## config.mk

```make
export PLATFORM = ihp-sg13g2
export DESIGN_NAME = motor_dense_l2_seq
export DESIGN_NICKNAME = d
export VERILOG_FILES = /design/src/rtl/motor_dense_l2_pkg.sv /design/src/rtl/motor_mac_s21.sv /design/src/rtl/motor_dense_l2_seq.sv
export SDC_FILE = /design/constraint.sdc
export NUM_CORES = 2
export LEC_CHECK = 0
export BUFFER_PORTS_ARGS = -buffer_cell sg13g2_buf_2
export CAP_MARGIN = 0
export CORE_UTILIZATION = 65
export DETAILED_ROUTE_END_ITERATION = 16
export PLACE_DENSITY = 0.84
export SYNTH_ARGS = -nofsm -noshare
export SYNTH_HDL_FRONTEND = slang
export SYNTH_HIERARCHICAL = 1
export SYNTH_SLANG_ARGS = --single-unit
```

## constraint.sdc

```tcl
create_clock -name ap_clk -period 6.7 [get_ports ap_clk]
set_input_delay 0 -clock ap_clk [delete_from_list [all_inputs] [get_ports ap_clk]]
set_output_delay 0 -clock ap_clk [all_outputs]
set_load 0.1 [all_outputs]
```

## src/rtl/motor_dense_l2_pkg.sv

```systemverilog
// motor_dense_l2 shared constants: dims, fixed-point widths,
// trained layer-2 weights/biases (ap_fixed<21,7>) and FSM states.
package motor_dense_l2_pkg;

  localparam int N_IN   = 4;
  localparam int N_OUT  = 4;
  localparam int W_DATA = 21;
  localparam int F_DATA = 14;
  localparam int ACC_W  = 2*W_DATA + 3;

  // W[j][i] sits at bit (4j+i)*W_DATA; first literal is W[3][3]
  localparam logic [N_OUT*N_IN*W_DATA-1:0] WEIGHTS_DEF = {
    21'h1FF5A9, 21'h000170, 21'h00068D, 21'h1FEE7F,
    21'h002B4C, 21'h1FFA03, 21'h000911, 21'h1FD6B2,
    21'h0003E1, 21'h000C08, 21'h1FF215, 21'h001A77,
    21'h1FE8D0, 21'h00052C, 21'h1FC2B1, 21'h000F3A
  };

  // b[j] at bit j*W_DATA; first literal is b[3]
  localparam logic [N_OUT*W_DATA-1:0] BIASES_DEF = {
    21'h1FF9C4, 21'h000B21, 21'h1FE310, 21'h0003A7
  };

  typedef enum logic [1:0] {
    S_IDLE = 2'd0,
    S_MAC  = 2'd1,
    S_DONE = 2'd2
  } state_t;

endpackage

```

## src/rtl/motor_mac_s21.sv

```systemverilog
// Signed 21x21 MAC into a 45-bit accumulator; clr reloads the bias.
// Ports: clk/rst_n, en, clr, a, w, bias in; q_next = acc_next[34:14].
module motor_mac_s21
  import motor_dense_l2_pkg::*;
(
  input  logic                     clk,
  input  logic                     rst_n,
  input  logic                     en,
  input  logic                     clr,
  input  logic signed [W_DATA-1:0] a,
  input  logic signed [W_DATA-1:0] w,
  input  logic signed [W_DATA-1:0] bias,
  output logic        [W_DATA-1:0] q_next
);

  logic signed [2*W_DATA-1:0] prod;
  logic signed [ACC_W-1:0]    acc;
  logic signed [ACC_W-1:0]    base;
  logic signed [ACC_W-1:0]    acc_nx;

  always_comb begin
    prod   = a * w;
    // bias has F_DATA frac bits, products 2*F_DATA: align first
    base   = clr ? (ACC_W'(bias) <<< F_DATA) : acc;
    acc_nx = base + ACC_W'(prod);
    q_next = acc_nx[F_DATA+W_DATA-1:F_DATA];
  end

  always_ff @(posedge clk or negedge rst_n) begin
    if (!rst_n) begin
      acc <= '0;
    end else if (en) begin
      acc <= acc_nx;
    end
  end

endmodule

```

## src/rtl/motor_dense_l2_seq.sv

```systemverilog
// Sequential 4x4 dense layer, one shared MAC, ap_ctrl_hs handshake.
// Ports: ap_clk/ap_rst_n, ap_start/ready/idle/done, p_read0..3, ap_return_0..3.
module motor_dense_l2_seq
  import motor_dense_l2_pkg::*;
#(
  parameter logic [N_OUT*N_IN*W_DATA-1:0] WEIGHTS = WEIGHTS_DEF,
  parameter logic [N_OUT*W_DATA-1:0]      BIASES  = BIASES_DEF
) (
  input  logic              ap_clk,
  input  logic              ap_rst_n,
  input  logic              ap_start,
  output logic              ap_ready,
  output logic              ap_idle,
  output logic              ap_done,
  input  logic [W_DATA-1:0] p_read0,
  input  logic [W_DATA-1:0] p_read1,
  input  logic [W_DATA-1:0] p_read2,
  input  logic [W_DATA-1:0] p_read3,
  output logic [W_DATA-1:0] ap_return_0,
  output logic [W_DATA-1:0] ap_return_1,
  output logic [W_DATA-1:0] ap_return_2,
  output logic [W_DATA-1:0] ap_return_3
);

  state_t            state;
  state_t            state_nx;
  logic [1:0]        i_q;
  logic [1:0]        j_q;
  logic [W_DATA-1:0] x_r    [N_IN];
  logic [W_DATA-1:0] shadow [N_OUT];
  logic [W_DATA-1:0] w_op;
  logic [W_DATA-1:0] b_op;
  logic [W_DATA-1:0] q_next;
  logic              mac_en;
  logic              last;

  assign w_op   = WEIGHTS[32'({j_q, i_q})*W_DATA +: W_DATA];
  assign b_op   = BIASES[32'(j_q)*W_DATA +: W_DATA];
  assign mac_en = (state == S_MAC);
  assign last   = mac_en && (i_q == 2'd3) && (j_q == 2'd3);

  motor_mac_s21 u_mac (
    .clk    (ap_clk),
    .rst_n  (ap_rst_n),
    .en     (mac_en),
    .clr    (i_q == 2'd0),
    .a      (x_r[i_q]),
    .w      (w_op),
    .bias   (b_op),
    .q_next (q_next)
  );

  always_comb begin
    state_nx = state;
    ap_idle  = 1'b0;
    ap_done  = 1'b0;
    unique case (state)
      S_IDLE: begin
        ap_idle = 1'b1;
        if (ap_start) state_nx = S_MAC;
      end
      S_MAC: begin
        if (last) state_nx = S_DONE;
      end
      S_DONE: begin
        ap_done  = 1'b1;
        state_nx = S_IDLE;
      end
      default: state_nx = S_IDLE;
    endcase
  end

  assign ap_ready = ap_idle & ap_start;

  always_ff @(posedge ap_clk or negedge ap_rst_n) begin
    if (!ap_rst_n) begin
      state       <= S_IDLE;
      i_q         <= '0;
      j_q         <= '0;
      ap_return_0 <= '0;
      ap_return_1 <= '0;
      ap_return_2 <= '0;
      ap_return_3 <= '0;
      for (int k = 0; k < N_IN; k++) x_r[k] <= '0;
      for (int k = 0; k < N_OUT; k++) shadow[k] <= '0;
    end else begin
      state <= state_nx;
      if (ap_ready) begin
        x_r[0] <= p_read0;
        x_r[1] <= p_read1;
        x_r[2] <= p_read2;
        x_r[3] <= p_read3;
        i_q    <= '0;
        j_q    <= '0;
      end else if (mac_en) begin
        i_q <= i_q + 2'd1;
        if (i_q == 2'd3) begin
          j_q         <= j_q + 2'd1;
          shadow[j_q] <= q_next;
        end
        // outputs land on entry to DONE so they are valid with ap_done
        if (last) begin
          ap_return_0 <= shadow[0];
          ap_return_1 <= shadow[1];
          ap_return_2 <= shadow[2];
          ap_return_3 <= q_next;
        end
      end
    end
  end

endmodule

```

### Word level (Yosys, flattened, before mapping)

Index checks and enable logic that the tools add are counted.

* output and inout bits: 87
* bits in registers: 303
* logic and storage cells: 65

* reductions and logical operators: 11
* bitwise gates (word level): 4
* shifts and indexed selects: 2
* equal/unequal tests: 6
* add/sub/neg operators: 3
* $mul: 3
* multiplexer cells: 17
* magnitude comparators: 3

Operators by type and width (count)
* 336-bit by 10-bit indexed part select with 21-bit output (first input constant): 1
* 84-bit bitwise mux: 1
* 84-bit by 8-bit indexed part select with 21-bit output (first input constant): 1
* 21-bit two-way mux: 3
* 45-bit by 42-bit adder with 45-bit output: 1
* 45-bit two-way mux: 1
* 21-bit binary-select mux with 2-bit select: 1
* 21-bit demux with 2-bit select: 1
* 21-bit by 21-bit multiplier with 42-bit output: 1
* 2-bit two-way mux: 7
* 4-bit by 5-bit multiplier with 9-bit output (second input constant): 1
* 2-bit by 5-bit multiplier with 7-bit output (second input constant): 1
* 2-bit equality test (second input constant): 3
* 3-bit greater-or-equal comparator (second input constant): 2
* 2-bit NOT with 3-bit output: 2
* 3-bit AND reduction: 2
* 2-bit by 1-bit adder with 2-bit output (second input constant): 2
* 2-bit logical NOT: 2
* 2-bit one-hot mux with 2 select lines: 1
* 2-bit AND reduction: 2
* 2-bit nonzero test: 2
* 1-bit logical AND: 3
* 3-bit by 1-bit < comparator with 1-bit output (second input constant): 1
* 2-bit by 1-bit equality test with 1-bit output (second input constant): 1
* other kinds (5): 6

### Logic depth before layout (Yosys ltp)

* depth after elaboration: 7
* mapped depth: 43
* gate-level depth less buffers: 30

### Hierarchy

The synthesis kept the hierarchy.

Modules (own cells, without submodules)
* motor_mac_s21: seq. area each 1714.6 µm², times used 1, area each 40241.8 µm², cells each 3696
* motor_dense_l2_seq: seq. area each 11610.3 µm², times used 1, area each 18287.3 µm², cells each 623

### Worst setup path before layout

No wires, ideal clock.

* path type: reg-to-reg
* from: register i_q[0]
* to: register ap_return_3[18]
* path buffers: 12
* data required time: 6.580 ns
* cell stages (with the launch flop): 41
* data arrival time: 4.895 ns
* clock period less this slack: 5.016 ns
* path slack: 1.684 ns
* cell sequence: dfrbpq_1 > buf_8 > buf_1 > buf_2 > mux4_1 > buf_8 > nand2_1 > xor2_1 > xor2_1 > xnor2_1 > xnor2_1 > mux2_1 > buf_1 > nor4_1 > or3_1 > buf_2 > and4_1 > or3_1 > [5 not listed] > o21ai_1 > a221oi_1 > buf_4 > o21ai_1 > a21o_2 > buf_8 > a21oi_2 > o21ai_1 > a21o_1 > a221oi_1 > buf_4 > o21ai_1 > nor2b_1 > a21oi_2 > o21ai_1 > xnor2_1 > buf_1 > mux2_1

* cells in the longest elaborated chain, start to end: 6
* elaborated cells between the ends (all ways): 14
* those cells by class: add/sub (1); mul (2); eq/ne (1); shift (1); mux (4); bitwise (1); reduce/logical (4)

Ends and longest elaborated chain
* from (decl): line motor_dense_l2_seq.sv:27 `logic [1:0] i_q;`
* from (signal assigned): line motor_dense_l2_seq.sv:96 `i_q <= i_q + 2'd1;`
* parallel branches: the longest is 5 deep, another holds 21-bit by 21-bit multiplier with 42-bit output
* 45-bit by 42-bit adder with 45-bit output *: line motor_mac_s21.sv:25 `acc_nx = base + ACC_W'(prod);`
* via u_mac.acc_nx[32]: line motor_mac_s21.sv:19 `logic signed [ACC_W-1:0] acc_nx;`
* to (signal assigned): line motor_dense_l2_seq.sv:106 `ap_return_3 <= q_next;`
* to (decl): line motor_dense_l2_seq.sv:22 `output logic [W_DATA-1:0] ap_return_3`

Mark *: on every way through the listed nets, which the timed path passes. The select of a mux whose other input is x is not followed.
A chain may end at the register's enable or synchronous reset.

### Worst setup path in the final report

* from: register j_q[0]
* to: register shadow[83] in the netlist's numbering

* elaborated cells between the ends (all ways): 14
* those cells by class: add/sub (1); mul (3); order compare (2); shift (2); mux (4); bitwise (1); reduce/logical (1)

RTL lines
* from (decl): line motor_dense_l2_seq.sv:28 `logic [1:0] j_q;`
* from (signal assigned): line motor_dense_l2_seq.sv:98 `j_q <= j_q + 2'd1;`
* 4-bit by 5-bit multiplier with 9-bit output: line motor_dense_l2_seq.sv:37 `assign w_op = WEIGHTS[32'({j_q, i_q})*W_DATA +: W_DATA];`
* 336-bit by 10-bit indexed part select with 21-bit output: line motor_dense_l2_seq.sv:37
* via w_op[0]: line motor_dense_l2_seq.sv:31 `logic [W_DATA-1:0] w_op;`
* 21-bit by 21-bit multiplier with 42-bit output: line motor_mac_s21.sv:22 `prod = a * w;`
* 45-bit by 42-bit adder with 45-bit output: line motor_mac_s21.sv:25
* via q_next[20]: line motor_dense_l2_seq.sv:33 `logic [W_DATA-1:0] q_next;`
* 84-bit bitwise mux: line motor_dense_l2_seq.sv:99 `shadow[j_q] <= q_next;`
* to (signal, indexed assignment): line motor_dense_l2_seq.sv:99
* to (decl): line motor_dense_l2_seq.sv:30 `logic [W_DATA-1:0] shadow [N_OUT];`

The timed path passes the listed nets, and every way through them passes these cells.

==> out/qor.txt <==
Crit Path Category: flip-flop to flip-flop
r2r endpoint: shadow[83]
CTS tree: built
most used cell, CP: xnor2_1
worst hold path endpoint: j_q[1]
die area: 112300 um^2
wire per inst: 29.10 um
Slew HR: 74.40%
clock slew at reported path FFs: 30 ps
Worst path max stage delay: 290 ps
chip height: 335.1 um
Startpoint Class: flip-flop
Skew-Pair Late Insertion Delay: 290 ps
min cycle time layout: 6503 ps
first-pass GRT wire length: 202.8 mm
Max Cap Viol: 0
GRT overflow: 0
r2r setup slk: 200 ps
Rows: 79
post-placement cell area: 58090 um^2
Netlist Area Pre-Place: 58530 um^2
GPL Wtd Cong: 0.5030
syn_area_per_cell: 13.55 um^2
final worst-path cycle share: 97.06%
CTS root buf: buf_16
Reg2Reg Launch Point: j_q[0]
Crit path required time: 6860 ps
max-fanout violation count: 0
IO Pins: 174
largest family of logic cells by synthesized area: simple AND/OR/NAND/NOR gates
DR DRC count: 0
Ant. Diodes: 0
CTS sink cnt: 272
H-tree depth: 3
DRT Pass-1 Iters: 5
largest net degree at the start of global routing: 9
final hold violations: 0
fmax: 0.1538 GHz
Slowest cell on crit path: a21o_1
Mapped Cells: 4319
Synth Flop Type: dfrbpq_1
die width: 335.1 um
Distinct cells, synth: 43
initial antenna violation count: 0
Area growth, synth to finish: 5.815%
xor/xnor share of the synthesized area: 22.07%
Non-Filler Instances: 4612
register area: 13330 um^2
worst hold stages: 3
mux cell area share after synthesis: 11.10%
post-synthesis simple-gate area fraction: 22.29%
#FFs+latches synth: 272
min-delay worst type: primary input to flip-flop
outcome: complete, no violations
Setup Viol. Count Final: 0
Syn. warnings: 4
top cell type's share of synthesized area: 22.77%
worst-path fanout max: 8
CORE AREA: 89440 um^2
layout cell share with drive strength beyond 1: 6.093%
WP data arrival: 6660 ps
Slew @ Worst Pin: 641.8 ps
Reg2Reg Depth: 35
wirelength, routed: 134.2 mm
vias in the first global route: 29160
HP Start: ap_start
Multi-input gate area: 40180 um^2
worst clock skew: 22.04 ps
IO Port Bufs: 173
most area-consuming cells after synthesis: dfrbpq_1, xnor2_1, mux2_1
pre-CTS setup slack: 544.1 ps
post-synthesis sequential area ratio: 22.77%
DR iter-0 viols: 2993
Cells after DPL: 4452
tap cells: 0
vias per inst: 6.906
worst setup slack after layout: 197.1 ps
fin. max-slew vios: 0
Nets: 4695
CTS Buffer Depth: 3
GRT Resource Usage Total: 14.99%
Post-DRT Antenna Nets: 0
total CTS buffers: 43
detailed placement HPWL: 94.51 mm
Filler Cells Inserted: 4087
largest area contributor in the synthesized netlist: dfrbpq_1
Worst setup EP type: flip-flop
compound-cell area share of the yosys netlist: 13.15%
Initial Utilization: 65.44%
total vias in the final route: 31850
Design Area, Final: 61940 um^2
## layer usage
metal	part of all wire, %	global-route usage [%]	routed length (um)	vias to the layer above
Metal1	-	-	-	15110
Metal2	51	39.24	67880	14830
Metal3	37	19.59	49170	1882
Metal4	13	3.442	16910	32
Metal5	0.18	0	241	-
## critical path, delay by kind of cell (launching register included)
kind,cells,cell delay (ps)
buffers and inverters,5,870
xor gates and xnor gates,8,1560
muxes,1,170
DFF,1,230
and+or+nand+nor,9,1430
AOI/OAI and AO/OA,12,2120
## sequential cells by signal, summed over array words and instances, names as in the netlist, 21 cells and up
register     cells
ap_return_0     21
ap_return_1     21
ap_return_2     21
ap_return_3     21
shadow          63
u_mac/acc       35
x_r             84
## cells by family after synthesis
logic type,Yosys count
AO/OA/AOI/OAI,777
XOR/XNOR,890
buffers and inverters,474
flip-flops,272
multiplexers,335
other,2
AND/OR/NAND/NOR,1569
## worst max path at each step
stage                       from         endpoint  slack [ps]  cells after the start
after floorplan           i_q[0]  ap_return_3[18]        1680                     40
after global routing      i_q[0]       shadow[83]         -40                     32
final                     j_q[0]       shadow[83]         200                     35
after detailed placement  i_q[0]       shadow[81]         540                     35
after CTS                 i_q[0]    u_mac/acc[33]         250                     34
after global placement    i_q[0]       shadow[60]         700                     35
## cell type report
cell class,count,area share (%)
Clock buffer,49,3.589
Tie cell,3,0.03515
Timing Repair Buffer,624,9.169
Inverter,93,0.8202
Sequential cell,272,21.52
Multi-Input combinational cell,3571,64.87
## placed cells by master, fill, tap and decap left out, types with 11 or more instances in the layout
master,Yosys,routed
dlygate4sd3_1,0,84
nand4_1,83,83
buf_2,74,197
mux2_1,313,313
nand3b_1,15,15
nand2b_1,92,92
or3_1,15,15
nor2_1,239,239
nand3_1,54,54
inv_1,92,92
nand2_1,681,681
mux4_1,21,21
a22oi_1,92,92
a21o_1,78,78
and2_1,124,124
a221oi_1,29,29
xor2_1,223,223
o21ai_1,347,347
dfrbpq_1,272,271
buf_1,195,340
and4_1,11,11
and3_1,15,15
buf_16,8,49
nor2b_1,77,76
a21oi_1,223,221
or2_1,101,101
xnor2_1,667,667
nor3_1,33,33
## synthesized netlist by cell type (77+ instances only)
cell type and number:
a21o_1 78, a21oi_1 223, a22oi_1 92, and2_1 124, buf_1 195, dfrbpq_1 272
inv_1 92, mux2_1 313, nand2_1 681, nand2b_1 92, nand4_1 83, nor2_1 239
nor2b_1 77, o21ai_1 347, or2_1 101, xnor2_1 667, xor2_1 223
## timing repair
item / 4_1_cts / 5_1_grt
setup buffers: 0 / 27
hold endpoints to repair: 84 / 0
setup endpoints to repair: 0 / 35
resized for setup: 0 / 8
hold buffers: 84 / 0
## stage by stage
step | utilization [%] | TNS (ps) | hold slack (ps)
6_report | 69.25 | 0 | 40.37
5_1_grt | 69.25 | -153.3 | 14.88
4_1_cts | 68.97 | 0 | 3.517
3_5_place_dp | 64.95 | 0 | 189.7
3_3_place_gp | 64.95 | 0 | 188.1
2_1_floorplan | - | 0 | 97.01
Power is left out: the tool's default activity adds up to more than one toggle a clock period on the data nets, which glitch-free logic cannot reach.
